### config.mk
export PLATFORM = ihp-sg13g2
export DESIGN_NAME = rg_arb_flat
export DESIGN_NICKNAME = d
export VERILOG_FILES = /design/src/rtl/rg_pkg.sv /design/src/rtl/rg_arb_if.sv /design/src/rtl/rg_arb_rr_pick.sv /design/src/rtl/rg_arb.sv /design/src/flat_wrapper.sv
export SDC_FILE = /design/constraint.sdc
export NUM_CORES = 1
export LEC_CHECK = 0
export CORE_UTILIZATION = 30
export CTS_CLUSTER_DIAMETER = 30
export DETAILED_ROUTE_END_ITERATION = 7
export DONT_BUFFER_PORTS = 1
export GPL_ROUTABILITY_DRIVEN = 0
export GPL_TIMING_DRIVEN = 0
export PLACE_DENSITY = 0.48
export RECOVER_POWER = 100
export REMOVE_ABC_BUFFERS = 1
export SLEW_MARGIN = 20
export SYNTH_ARGS = -nofsm -noshare
export SYNTH_HDL_FRONTEND = slang
export SYNTH_SLANG_ARGS = --single-unit
export TNS_END_PERCENT = 20
### constraint.sdc
create_clock -name clk -period 3.3 [get_ports clk]
set_clock_uncertainty 0.05 [all_clocks]
set_input_delay 0.33 -clock clk [delete_from_list [all_inputs] [get_ports clk]]
set_output_delay 0.33 -clock clk [all_outputs]
set_load 0.02 [all_outputs]
### src/rtl/rg_pkg.sv
// Shared types and parameter defaults for the register arbiter.
// Build option: RG_ARB_TIMEOUT_EN adds a per-grant hold limit.
package rg_pkg;

    typedef enum logic [1:0] {
        IDLE    = 2'd0,
        GRANT   = 2'd1,
        RELEASE = 2'd2
    } state_t;

    localparam int N_DEF        = 10;
    localparam int NREQ_DEF     = 4;
    localparam int HOLD_MAX_DEF = 8;

endpackage

### src/rtl/rg_arb_if.sv
// Requester-side bundle of the shared register arbiter.
// master drives requests and data, slave is the arbiter.
interface rg_arb_if
    import rg_pkg::*;
#(
    parameter int N    = N_DEF,
    parameter int NREQ = NREQ_DEF
);
    localparam int W = $clog2(NREQ);

    logic [NREQ-1:0]   req;
    logic [NREQ-1:0]   we;
    logic [NREQ*N-1:0] wdata;
    logic [NREQ-1:0]   gnt;
    logic [W-1:0]      owner;
    logic [N-1:0]      q;
    logic              busy;
    logic              tout;

    modport master (
        output req, we, wdata,
        input  gnt, owner, q, busy, tout
    );

    modport slave (
        input  req, we, wdata,
        output gnt, owner, q, busy, tout
    );
endinterface

### src/rtl/rg_arb_rr_pick.sv
// Combinational round-robin selector: first set req bit
// at or above ptr, wrapping around.
module rr_pick #(
    parameter int NREQ = 4,
    parameter int W    = $clog2(NREQ)
) (
    input  logic [NREQ-1:0] req,
    input  logic [W-1:0]    ptr,
    output logic            found,
    output logic [W-1:0]    idx
);
    logic [W-1:0] c;

    // Scan from the far end so the closest candidate wins last.
    always_comb begin
        found = 1'b0;
        idx   = '0;
        c     = '0;
        for (int i = NREQ - 1; i >= 0; i--) begin
            c = ptr + W'(i);
            if (req[c]) begin
                found = 1'b1;
                idx   = c;
            end
        end
    end
endmodule

### src/rtl/rg_arb.sv
// Round-robin arbiter guarding one shared register.
// Build option: RG_ARB_TIMEOUT_EN limits each grant to HOLD_MAX cycles.
module rg_arb
    import rg_pkg::*;
#(
    parameter int N        = N_DEF,
    parameter int NREQ     = NREQ_DEF,
    parameter int HOLD_MAX = HOLD_MAX_DEF
) (
    input logic  clk,
    input logic  reset,
    rg_arb_if.slave bus
);
    localparam int W = $clog2(NREQ);

    if (NREQ < 2 || NREQ > 8 || (NREQ & (NREQ - 1)) != 0) begin : g_bad_nreq
        $error("rg_arb: NREQ must be a power of two in 2..8");
    end
    if (HOLD_MAX < 2 || HOLD_MAX > 255) begin : g_bad_hold
        $error("rg_arb: HOLD_MAX must be in 2..255");
    end

    state_t          state;
    logic [NREQ-1:0] gnt;
    logic [W-1:0]    owner;
    logic [W-1:0]    ptr;
    logic [N-1:0]    q;
    logic            busy;
    logic            found;
    logic [W-1:0]    pick;
    logic            own_req;
    logic            own_we;
    logic [N-1:0]    wsel;

    assign own_req = bus.req[owner];
    assign own_we  = bus.we[owner];
    assign wsel    = bus.wdata[int'(owner)*N +: N];

    rr_pick #(.NREQ(NREQ), .W(W)) u_pick (
        .req   (bus.req),
        .ptr   (ptr),
        .found (found),
        .idx   (pick)
    );

`ifdef RG_ARB_TIMEOUT_EN
    localparam logic [7:0] HLAST = 8'(HOLD_MAX - 1);
    logic [7:0] hcnt;
    logic       tout;
    assign bus.tout = tout;
`else
    assign bus.tout = 1'b0;
`endif

    always_ff @(posedge clk or negedge reset) begin
        if (!reset) begin
            state <= IDLE;
            gnt   <= '0;
            owner <= '0;
            ptr   <= '0;
            q     <= '0;
            busy  <= 1'b0;
`ifdef RG_ARB_TIMEOUT_EN
            hcnt  <= '0;
            tout  <= 1'b0;
`endif
        end else begin
`ifdef RG_ARB_TIMEOUT_EN
            tout <= 1'b0;
`endif
            unique case (state)
                IDLE: begin
                    if (found) begin
                        owner <= pick;
                        gnt   <= NREQ'(1) << pick;
                        busy  <= 1'b1;
                        state <= GRANT;
`ifdef RG_ARB_TIMEOUT_EN
                        hcnt  <= '0;
`endif
                    end
                end
                GRANT: begin
                    if (!own_req) begin
                        gnt   <= '0;
                        state <= RELEASE;
                    end else begin
                        if (own_we) begin
                            q <= wsel;
                        end
`ifdef RG_ARB_TIMEOUT_EN
                        // Final write still lands on the revoking edge.
                        if (hcnt == HLAST) begin
                            gnt   <= '0;
                            tout  <= 1'b1;
                            state <= RELEASE;
                        end else begin
                            hcnt <= hcnt + 8'd1;
                        end
`endif
                    end
                end
                RELEASE: begin
                    ptr   <= owner + W'(1);
                    busy  <= 1'b0;
                    state <= IDLE;
                end
                default: begin
                    gnt   <= '0;
                    busy  <= 1'b0;
                    state <= IDLE;
                end
            endcase
        end
    end

    assign bus.gnt   = gnt;
    assign bus.owner = owner;
    assign bus.q     = q;
    assign bus.busy  = busy;
endmodule

### src/flat_wrapper.sv
// flat-port wrapper written by rule: the top's interface ports become plain ports
module rg_arb_flat import rg_pkg::*;
#(
    parameter int N        = N_DEF,
    parameter int NREQ     = NREQ_DEF,
    parameter int HOLD_MAX = HOLD_MAX_DEF
)
  (clk, reset, bus_req, bus_we, bus_wdata, bus_gnt, bus_owner, bus_q, bus_busy, bus_tout);
  rg_arb_if #(.N(N), .NREQ(NREQ)) bus_i ();
  input logic clk;
  input logic reset;
  input wire logic [$bits(bus_i.req)-1:0] bus_req;
  input wire logic [$bits(bus_i.we)-1:0] bus_we;
  input wire logic [$bits(bus_i.wdata)-1:0] bus_wdata;
  output wire logic [$bits(bus_i.gnt)-1:0] bus_gnt;
  output wire logic [$bits(bus_i.owner)-1:0] bus_owner;
  output wire logic [$bits(bus_i.q)-1:0] bus_q;
  output wire logic [$bits(bus_i.busy)-1:0] bus_busy;
  output wire logic [$bits(bus_i.tout)-1:0] bus_tout;
  assign bus_i.req = bus_req;
  assign bus_i.we = bus_we;
  assign bus_i.wdata = bus_wdata;
  assign bus_gnt = bus_i.gnt;
  assign bus_owner = bus_i.owner;
  assign bus_q = bus_i.q;
  assign bus_busy = bus_i.busy;
  assign bus_tout = bus_i.tout;
  rg_arb #(.N(N), .NREQ(NREQ), .HOLD_MAX(HOLD_MAX)) u_core (.clk(clk), .reset(reset), .bus(bus_i));
endmodule
==> results of run 1 <==
logic make-up (layout without fill, tap and decap cells):
| logic type | Yosys count | after routing | synth area share (%) |
|---|---|---|---|
| compound gates | 21 | 21 | 8.50 |
| buf+inv | 16 | 23 | 6.03 |
| xor+xnor | 1 | 1 | 0.618 |
| simple gates | 31 | 31 | 12.9 |
| mux | 25 | 25 | 27.8 |
| other cells | 1 | 1 | 0.309 |
| flops | 21 | 21 | 43.8 |
state kept, by name (all words and copies together) (netlist names):
signal	cells
u_core.bus.gnt	4
u_core.ptr	2
u_core.bus.busy	1
u_core.state	2
u_core.bus.owner	2
u_core.bus.q	10
how the worst max path moves through the flow:
stage / startpoint / endpoint / slack, ns / cells past startpoint
6_report: u_core.bus.owner[0] / u_core.bus.q[1] / 1.58 / 7
3_5_place_dp: u_core.bus.owner[0] / u_core.bus.q[1] / 1.51 / 7
4_1_cts: u_core.bus.owner[0] / u_core.bus.q[1] / 1.49 / 7
5_1_grt: u_core.bus.owner[0] / u_core.bus.q[1] / 1.37 / 7
3_3_place_gp: u_core.bus.owner[0] / u_core.bus.q[4] / 1.28 / 4
2_1_floorplan: u_core.bus.owner[0] / u_core.bus.q[0] / 1.69 / 4
worst reg2reg max path, stage by stage (launching register included):
cell	delay, ns
dfrbpq_1	0.18
buf_1	0.11
buf_1	0.32
inv_1	0.12
and3_1	0.10
o21ai_1	0.21
buf_1	0.30
mux2_1	0.22
power by group through the flow:
stage               clock network, mW  registers (mW)  logic (mW)
global placement                    0           0.691       0.339
floorplan                           0           0.648       0.304
detailed placement                  0           0.636       0.404
finish                          0.119           0.625       0.398
CTS                             0.124           0.632       0.405
global route                    0.136           0.640       0.439
metal layers:
metal	routed length, µm	part of all wire, %	track usage [%]
Metal2	2710	56	11.9
Metal3	2100	43	6.70
Metal4	30	0.62	0
Metal5	0	0	0
area by class of cell:
type	instances	area, µm²	area share, %
Multi-Input combinational cell	78	1170	49.0
Sequential cell	21	1030	43.1
Clock buffer	5	72.6	3.04
Inverter	9	49.0	2.05
Timing Repair Buffer	6	43.5	1.82
Clock inverter	3	16.3	0.684
Tie cell	1	7.26	0.304
metrics by stage:
step | hold WS, ns | power (mW) | instances | setup slack, ns
floorplan | 0.228 | 0.952 | 109 | 1.69
global placement | 0.248 | 1.03 | 109 | 1.28
detailed placement | 0.247 | 1.04 | 115 | 1.51
CTS | 0.185 | 1.16 | 123 | 1.49
global route | 0.178 | 1.21 | 123 | 1.37
finish | 0.185 | 1.14 | 123 | 1.58
synth_stat cells, types with 3 or more instances:
library cell,count,area (µm²)
nand2_1,6,43.5
nand2b_1,6,54.4
mux2_1,15,272
dfrbpq_1,21,1030
nor2b_1,4,36.3
o21ai_1,12,109
nand3b_1,6,76.2
nor2_1,3,21.8
inv_1,9,49.0
a21oi_1,7,63.5
mux4_1,10,381
buf_1,3,21.8
==> out/qor.txt, run 1 <==
Delay of the slowest critical-path stage = 0.32 ns
Setup_tns = 0 ns
GR Overflow Total = 0
Largest net degree at the start of global routing = 22
Net count, final = 172
Slowest-stage cell, CP = buf_1
Worst r2r path cells = 7
Max Clock Freq = 0.583 GHz
Crit end category = register
Synth cell types = 24
First-pass GRT wire length = 7320 µm
Netlist Area Pre-Place = 0.00235 mm²
Setup bufs post-CTS = 0
Worst-path clk slew = 0.05 ns
First DRT Iteration DRCs = 47
Least-Margin Pin Slew = 0.348 ns
Area of placed instances = 0.00230 mm²
Final Hold Fails = 0
WP data required = 3.32 ns
Total die area = 0.0152 mm²
Seq pwr share = 54.7%
Max_cap viols = 0
#FFs+latches synth = 21
Via count = 865
Seq/Total Area, Yosys = 43.8%
Period utilisation layout = 52.0%
RSZ-0062 raised after global routing = no
Chip Height = 123 µm
Num CTS Buffers = 5
Core area = 0.00764 mm²
Synthesized instance count = 116
Chip width = 123 µm
Pins over their slew limit = 0
Layout Utilization = 31.3%
Setup-failing EPs final = 0
Pwr Density = 478 mW/mm²
Cell area after layout = 0.00239 mm²
Most frequent CP cell = buf_1
Slew margin rel. = 86.1%
Area growth, synth to finish = 1.70%
Share of cells above drive strength 1 = 4.07%
DRC = 0
Worst path cell trace = buf_1, buf_1, inv_1, and3_1, o21ai_1, buf_1, mux2_1
Worst-Skew Late Latency = 0.19 ns
CTS Sinks = 21
Cts hold-fix bufs = 0
Comb power frac = 34.8%
IO Pins = 68
Vias in the first global route = 991
Post-cts resize count = 0
Max FO, Critical Path = 8
Via density = 7.03
Status = finished, final reports clean
Avg WL per Cell = 39.3 µm
RR Endpoint = u_core.bus.q[1]
Hold/Removal Path Class = primary input to asynchronous set/reset pin
WP buf/inv = 4
Antenna Diode Count = 0
Arr. time, crit path = 1.74 ns
Most common cell after layout, fill and taps aside = dfrbpq_1
Core Rows = 23
R2R setup slack = 1.58 ns
Net switching power = 0.331 mW
Htree depth = 2
Total track usage = 4.47%
1st-pass router iterations = 4
Layout fillers = 502
Initial antenna violation count = 0
DRT Wirelength = 4840 µm
Initial core utilization = 30.7%
Yosys Warn Count = 1
Sw Ratio = 29.0%
Syn avg cell area = 20.2 µm²
Most frequent cells in the layout = dfrbpq_1 (21), mux2_1 (15), inv_1 (12), o21ai_1 (12), mux4_1 (10)
Crit path time final = 1.72 ns
Family with the most delay on the worst path = buffers and inverters
Tapcells = 0
Leak pwr = 338 nW
Worst setup SP type = register
Detailed placement HPWL = 3990 µm
PortBufs = 0
Routed Antenna Nets = 0
Clock power share = 10.4%
Max-fanout violation count = 0
Maximum clock path buffer count = 2
TritonCTS clock tree = built
Crit Path Class = register to register
Peak supply drop = 0.00140 V
Top_reg_cell synth = dfrbpq_1
Pint = 0.810 mW
CTS Root Cell = buf_4
RR Startpoint = u_core.bus.owner[0]
Note: power is estimated with default switching activity, not from simulation.
==> run 2: changes to the inputs <==
--- a/config.mk
+++ b/config.mk
@@ -5,13 +5,14 @@
 export SDC_FILE = /design/constraint.sdc
 export NUM_CORES = 1
 export LEC_CHECK = 0
+export ABC_AREA = 1
 export CORE_UTILIZATION = 30
 export CTS_CLUSTER_DIAMETER = 30
 export DETAILED_ROUTE_END_ITERATION = 7
 export DONT_BUFFER_PORTS = 1
 export GPL_ROUTABILITY_DRIVEN = 0
 export GPL_TIMING_DRIVEN = 0
-export PLACE_DENSITY = 0.48
+export PLACE_DENSITY = 0.5
 export RECOVER_POWER = 100
 export REMOVE_ABC_BUFFERS = 1
 export SLEW_MARGIN = 20
==> constraint.sdc (replaced) <==
create_clock -name clk -period 1.4 [get_ports clk]
set_clock_uncertainty 0.05 [all_clocks]
set_input_delay 0.14 -clock clk [delete_from_list [all_inputs] [get_ports clk]]
set_output_delay 0.14 -clock clk [all_outputs]
set_load 0.02 [all_outputs]
==> run 2 against run 1 <==
  * Sequential power is 140% higher
  * Area after synthesis is 14% higher
  * Die area is 10% higher
  * The flow now finishes with violations (max-fanout violations)
  * Largest cell class unchanged
==> out/qor.txt, run 2 <==
Via density = 5.95 (was 7.03)
DRC = 0 (unchanged)
Yosys Warn Count = 1 (unchanged)
Worst setup SP type = register (unchanged)
Crit end category = register (unchanged)
Worst Hold Depth = 3
Worst-path clk slew = 0.04 ns (was 0.05 ns)
Layout Utilization = 33.1% (was 31.3%)
Chip width = 130 µm (was 123 µm)
First-pass GRT wire length = 8920 µm (was 7320 µm)
Peak supply drop = 0.00736 V (was 0.00140 V)
Wl on Metal2 = 3410 µm (was 2710 µm)
Delay of the slowest critical-path stage = 0.21 ns (was 0.32 ns)
Seq/Total Area, Yosys = 38.3% (was 43.8%)
Layout fillers = 569 (was 502)
Via count = 1268 (was 865)
PortBufs = 0 (unchanged)
Net count, final = 262 (was 172)
Chip Height = 130 µm (was 123 µm)
Most frequent cells in the layout = nand2_1 (37), o21ai_1 (31), inv_1 (20), nor2_1 (20), dfrbpq_1 (20) (was dfrbpq_1 (21), mux2_1 (15), inv_1 (12), o21ai_1 (12), mux4_1 (10))
Synth cell types = 26 (was 24)
DR WL Metal3 = 2520 µm (was 2100 µm)
Share of cells above drive strength 1 = 12.7% (was 4.07%)
Vias in the first global route = 1314 (was 991)
Post-Place Cells = 201 (was 115)
Largest net degree at the start of global routing = 21 (was 22)
First DRT Iteration DRCs = 36 (was 47)
Area growth, synth to finish = 5.21% (was 1.70%)
CTS Root Cell = buf_4 (unchanged)
Slowest-stage cell, CP = dfrbpq_1 (was buf_1)
Maximum clock path buffer count = 2 (unchanged)
Core area = 0.00853 mm² (was 0.00764 mm²)
Netlist Area Pre-Place = 0.00268 mm² (was 0.00235 mm²)
Max FO, Critical Path = 8 (unchanged)
WP data required = 1.42 ns (was 3.32 ns)
Share of the synthesized area in the top cell type = 38.3% (was 43.8%)
Max reg flops = 10 (unchanged)
Max-fanout violation count = 1 (was 0)
Metal4 Routed Length = 45 µm (was 30 µm)
TritonCTS clock tree = built (unchanged)
DRT Wirelength = 5970 µm (was 4840 µm)
Violated checks = max-fanout violations
Worst path cell trace = buf_4, inv_2, buf_4, a21oi_1, o21ai_1, o21ai_1, nor2b_2, buf_2, mux2_1 (was buf_1, buf_1, inv_1, and3_1, o21ai_1, buf_1, mux2_1)
Dpl ws = -0.448 ns (was 1.51 ns)
Top_reg_cell synth = dfrbpq_1 (unchanged)
Total track usage = 4.99% (was 4.47%)
Pwr Density = 1080 mW/mm² (was 478 mW/mm²)
Top-count cell post-synth = nand2_1 (was dfrbpq_1)
Initial core utilization = 31.4% (was 30.7%)
RR Startpoint = u_core.bus.owner[0] (unchanged)
Arr. time, crit path = 1.32 ns (was 1.74 ns)
GR Overflow Total = 0 (unchanged)
Setup-failing EPs final = 0 (unchanged)
Biggest regs = u_core.bus.q: 10 flops, u_core.bus.gnt: 4 flops (unchanged)
Routed Antenna Nets = 0 (unchanged)
Leak pwr = 369 nW (was 338 nW)
Worst-Skew Late Latency = 0.19 ns (about the same)
Avg WL per Cell = 28.0 µm (was 39.3 µm)
Total die area = 0.0168 mm² (was 0.0152 mm²)
#FFs+latches synth = 21 (unchanged)
Worst Hold Endpoint = u_core.bus.q[8]
RR Endpoint = u_core.bus.q[6] (was u_core.bus.q[1])
1st-pass router iterations = 4 (unchanged)
Setup ws final = 0.101 ns (was 1.58 ns)
Reg with most FFs = u_core.bus.q (unchanged)
Synth area leaders = dfrbpq_1 (38%), o21ai_1 (10%), nand2_1 (9.7%) (was dfrbpq_1 (44%), mux4_1 (16%), mux2_1 (12%))
RSZ-0062 raised after global routing = yes (was no)
Least-Margin Pin Slew = 0.328 ns (was 0.348 ns)
Antenna Diode Count = 0 (unchanged)
CTS Sinks = 21 (unchanged)
Most common cell after layout, fill and taps aside = nand2_1 (was dfrbpq_1)
Pins over their slew limit = 0 (unchanged)
Top post-synthesis cells by count = nand2_1 (36), o21ai_1 (31), dfrbpq_1 (21), nor2_1 (20), inv_1 (18) (was dfrbpq_1 (21), mux2_1 (15), o21ai_1 (12), mux4_1 (10), inv_1 (9))
Syn avg cell area = 13.6 µm² (was 20.2 µm²)
R2R setup slack = 0.10 ns (was 1.58 ns)
Post-Layout Cell Count = 213 (was 123)
Slew margin rel. = 86.9% (was 86.1%)
Status = finished, violations left (was finished, final reports clean)
Final Hold Fails = 0 (unchanged)
Top Metal Used = Metal4 (unchanged)
Max Clock Freq = 0.770 GHz (was 0.583 GHz)
IO Pins = 68 (unchanged)
Detailed placement HPWL = 4870 µm (was 3990 µm)
Crit Path Class = register to register (unchanged)
Synthesized instance count = 198 (was 116)
Num CTS Buffers = 5 (unchanged)
Crit path time final = 1.30 ns (was 1.72 ns)
Worst r2r path cells = 9 (was 7)
Htree depth = 2 (unchanged)
Initial antenna violation count = 0 (unchanged)
Area leader, netlist = dfrbpq_1 (unchanged)
Hold_sp = bus_wdata[8]
Tapcells = 0 (unchanged)
Core Rows = 24 (was 23)
Period utilisation layout = 92.8% (was 52.0%)
Hold/Removal Path Class = primary input to register (was primary input to asynchronous set/reset pin)
Max_cap viols = 0 (unchanged)
run 2: changes by cell type after synthesis, moves of 5 or more:
cell | before | now
nor2_1 | 3 | 20
mux4_1 | 10 | 0
a21oi_1 | 7 | 16
nand2b_1 | 6 | 1
mux2_1 | 15 | 10
nand2_1 | 6 | 36
nand3b_1 | 6 | 1
nand3_1 | 1 | 10
inv_1 | 9 | 18
nand2_2 | 0 | 7
o21ai_1 | 12 | 31
run 2: worst max-delay path, delay by kind of cell, from the launching register on:
family,cells,cell delay [ns]
compound gates,3,0.20
buf+inv,4,0.42
flops,1,0.21
mux,1,0.16
simple gates,1,0.15
run 2: metal layers:
| layer | global-route usage (%) | vias to the layer above |
|---|---|---|
| Metal2 | 12.6 | 570 |
| Metal5 | 0 | - |
| Metal4 | 0 | 0 |
| Metal1 | - | 692 |
| Metal3 | 7.89 | 6 |
run 2: timing repair:
action | in CTS | in global routing
endpoints found under the setup margin | 14 | 16
resized for setup | 9 | 6
setup buffers | 1 | 1
hold endpoints to repair | 2 | 4
pin swaps | 0 | 2
hold buffers | 1 | 3
run 2: cells by family (layout without fill, tap and decap cells):
family / Yosys count / after routing / share of synthesized area (%)
AND/OR/NAND/NOR: 82 / 82 / 25.0
AO/OA/AOI/OAI: 50 / 50 / 17.1
buffers and inverters: 31 / 46 / 10.9
flip-flops: 21 / 21 / 38.3
multiplexers: 10 / 10 / 6.76
XOR/XNOR: 3 / 3 / 1.62
other: 1 / 1 / 0.270
run 2: metrics by stage:
| stage | setup TNS [ns] | total power [mW] | hold slack, ns | cell area, µm² |
|---|---|---|---|---|
| 2_1_floorplan | -4.45 | 2.37 | 0.187 | 2520 |
| 3_3_place_gp | -13.70 | 2.64 | 0.196 | 2520 |
| 3_5_place_dp | -3.94 | 2.73 | 0.196 | 2620 |
| 4_1_cts | 0 | 3.04 | 0.00144 | 2750 |
| 5_1_grt | -0.000322 | 3.31 | 0.103 | 2820 |
| 6_report | 0 | 3.06 | 0.119 | 2820 |
run 2: where the power goes:
part           switching, mW  internal [mW]
logic                  0.760          0.556
registers              0.265           1.20
clock network          0.137          0.138
run 2: cell type report:
type / count / area [µm²] / area share, %
inverters: 21 / 136 / 4.82
flip-flops and latches: 21 / 1030 / 36.5
repair buffers: 17 / 209 / 7.39
clock buffers: 5 / 72.6 / 2.57
multi-input cells: 145 / 1350 / 47.9
clock inverters: 3 / 16.3 / 0.578
tie cells: 1 / 7.26 / 0.257
run 2: worst max-delay path by stage:
stage | slack [ns] | from | endpoint
global route | -0.0003 | u_core.bus.owner[0] | u_core.bus.q[6]
floorplan | -0.33 | u_core.bus.owner[0] | u_core.bus.q[0]
CTS | 0.01 | u_core.bus.owner[1] | u_core.bus.q[4]
global placement | -0.84 | u_core.bus.owner[0] | u_core.bus.q[3]
detailed placement | -0.45 | u_core.bus.owner[1] | u_core.bus.q[4]
finish | 0.10 | u_core.bus.owner[0] | u_core.bus.q[6]
==> run 3: changes to the inputs <==
--- a/config.mk
+++ b/config.mk
@@ -7,11 +7,13 @@
 export LEC_CHECK = 0
 export ABC_AREA = 1
 export CORE_UTILIZATION = 30
+export CTS_BUF_LIST = sg13g2_buf_2 sg13g2_buf_4 sg13g2_buf_8
 export CTS_CLUSTER_DIAMETER = 30
 export DETAILED_ROUTE_END_ITERATION = 7
 export DONT_BUFFER_PORTS = 1
 export GPL_ROUTABILITY_DRIVEN = 0
 export GPL_TIMING_DRIVEN = 0
+export HOLD_SLACK_MARGIN = 0.12
 export PLACE_DENSITY = 0.5
 export RECOVER_POWER = 100
 export REMOVE_ABC_BUFFERS = 1
==> run 3 against run 2 <==
  * The flow now finishes without violations
  * Sequential power hardly changed
  * Critical path type unchanged
  * Worst hold slack improved by 0.010 ns
  * Largest cell class unchanged
  * Clock power hardly changed
  * First-iteration DRC count rose by 11%
  * Sequential share of layout area fell by 0.49 points
==> out/qor.txt, run 3 (synthesis results as in run 2) <==
Metal4 Routed Length = 63 µm (was 45 µm)
Total track usage = 5.03% (was 4.99%)
Post-Layout Cell Count = 217 (was 213)
Least-Margin Pin Slew = 0.255 ns (was 0.328 ns)
Max reg flops = 10 (unchanged)
Area growth, synth to finish = 6.63% (was 5.21%)
RR Startpoint = u_core.bus.owner[0] (unchanged)
First DRT Iteration DRCs = 40 (was 36)
Multi-input logic area = 0.00135 mm² (unchanged)
Total die area = 0.0168 mm² (unchanged)
Arr. time, crit path = 1.32 ns (about the same)
Leak pwr = 367 nW (was 369 nW)
Most common cell after layout, fill and taps aside = nand2_1 (unchanged)
Slew margin rel. = 89.8% (was 86.9%)
Vias in the first global route = 1328 (was 1314)
Htree depth = 2 (unchanged)
Setup_tns = 0 ns (unchanged)
CTS Sinks = 21 (unchanged)
Period utilisation layout = 92.7% (was 92.8%)
CTS Root Cell = buf_4 (unchanged)
Max FO, Critical Path = 8 (unchanged)
Reg with most FFs = u_core.bus.q (unchanged)
Detailed placement HPWL = 4870 µm (unchanged)
Crit path time final = 1.30 ns (about the same)
Num CTS Buffers = 5 (unchanged)
Routed Antenna Nets = 0 (unchanged)
Post-Place Cells = 201 (unchanged)
Final Hold Fails = 0 (unchanged)
Worst Setup EP = u_core.bus.q[6] (unchanged)
RSZ-0062 raised after global routing = yes (unchanged)
RR Endpoint = u_core.bus.q[6] (unchanged)
Setup-failing EPs final = 0 (unchanged)
Max_cap viols = 0 (unchanged)
Layout fillers = 566 (was 569)
Pwr Density = 1080 mW/mm² (about the same)
Core Rows = 24 (unchanged)
Chip width = 130 µm (unchanged)
Chip Height = 130 µm (unchanged)
First-pass GRT wire length = 9010 µm (was 8920 µm)
GR Overflow Total = 0 (unchanged)
Worst-Skew Late Latency = 0.19 ns (about the same)
DR WL Metal3 = 2500 µm (was 2520 µm)
Maximum clock path buffer count = 2 (unchanged)
Pins over their slew limit = 0 (unchanged)
DRC = 0 (unchanged)
1st-pass router iterations = 4 (unchanged)
Net count, final = 266 (was 262)
WP data required = 1.42 ns (about the same)
Most frequent cells in the layout = nand2_1 (37), o21ai_1 (31), inv_1 (20), nor2_1 (20), dfrbpq_1 (20) (unchanged)
Wl on Metal2 = 3440 µm (was 3410 µm)
Worst-path clk slew = 0.04 ns (about the same)
Antenna Diode Count = 0 (unchanged)
R2R setup slack = 0.10 ns (about the same)
Register Area = 0.00103 mm² (unchanged)
Dpl ws = -0.448 ns (unchanged)
Max Clock Freq = 0.770 GHz (about the same)
Crit end category = register (unchanged)
Worst r2r path cells = 9 (unchanged)
DRT Wirelength = 6010 µm (was 5970 µm)
Crit Path Class = register to register (unchanged)
Biggest regs = u_core.bus.q: 10 flops, u_core.bus.gnt: 4 flops (unchanged)
Peak supply drop = 0.00736 V (about the same)
Initial antenna violation count = 0 (unchanged)
Tapcells = 0 (unchanged)
Largest net degree at the start of global routing = 22 (was 21)
Core area = 0.00853 mm² (unchanged)
Share of cells above drive strength 1 = 12.4% (was 12.7%)
Initial core utilization = 31.4% (unchanged)
Via density = 5.91 (was 5.95)
Max-fanout violation count = 0 (was 1)
Crit. Startpoint = u_core.bus.owner[0] (unchanged)
Worst setup SP type = register (unchanged)
Via count = 1283 (was 1268)
Avg WL per Cell = 27.7 µm (was 28.0 µm)
IO Pins = 68 (unchanged)
Status = finished, final reports clean (was finished, violations left)
TritonCTS clock tree = built (unchanged)
PortBufs = 0 (unchanged)
Hold/Removal Path Class = primary input to register (unchanged)
Setup ws final = 0.102 ns (was 0.101 ns)
[run 3: changes by cell type in the layout (fill, tap and decap cells not counted)]
cell / delta
buf_1: +3
dlygate4sd3_1: +1
[run 3: what timing repair did]
item                                   in CTS  in global routing
endpoints found under the hold margin      24                  0
hold buffers                                5                  0
gates resized for setup                     9                  6
setup endpoints to repair                  14                 16
pin swaps                                   0                  2
setup buffers                               1                  1
[run 3: power by group]
part           internal, mW  switching, mW
clock                 0.138          0.135
combinational         0.576          0.764
sequential             1.20          0.266
[run 3: layout make-up]
type                    count  area share (%)
repair buffers             21            8.62
clock buffers               5            2.54
tie cells                   1           0.254
inverters                  21            4.76
flip-flops and latches     21            36.0
multi-input cells         145            47.2
clock inverters             3           0.571
[run 3: stage by stage]
stage | power (mW) | hold WS [ns] | area [µm²] | utilization [%]
4_1_cts | 3.08 | 0.122 | 2810 | 33.0
5_1_grt | 3.34 | 0.130 | 2860 | 33.5
3_5_place_dp | 2.73 | 0.196 | 2620 | 30.7
6_report | 3.08 | 0.129 | 2860 | 33.5
3_3_place_gp | 2.64 | 0.196 | 2520 | 29.5
2_1_floorplan | 2.37 | 0.187 | 2520 | -
[run 3: per-layer routing]
metal,vias to the layer above,share of wire [%],track usage [%]
Metal5,-,0,0
Metal4,0,1.0,0
Metal3,12,42,7.89
Metal2,571,57,12.8
Metal1,700,-,-
[run 3: critical path, cell delays in order, from the launching register on]
cell	delay (ns)
dfrbpq_1	0.21
buf_4	0.13
inv_2	0.06
buf_4	0.10
a21oi_1	0.08
o21ai_1	0.06
o21ai_1	0.06
nor2b_2	0.15
buf_2	0.13
mux2_1	0.16
[run 3: worst min path at each step]
stage / from / end / slack [ns] / depth (start not counted)
2_1_floorplan: reset / u_core.bus.busy / 0.19 / 0
3_3_place_gp: reset / u_core.bus.gnt[3] / 0.20 / 0
3_5_place_dp: reset / u_core.bus.gnt[2] / 0.20 / 0
4_1_cts: bus_wdata[37] / u_core.bus.q[7] / 0.12 / 3
5_1_grt: bus_wdata[20] / u_core.bus.q[0] / 0.13 / 3
6_report: bus_wdata[37] / u_core.bus.q[7] / 0.13 / 3
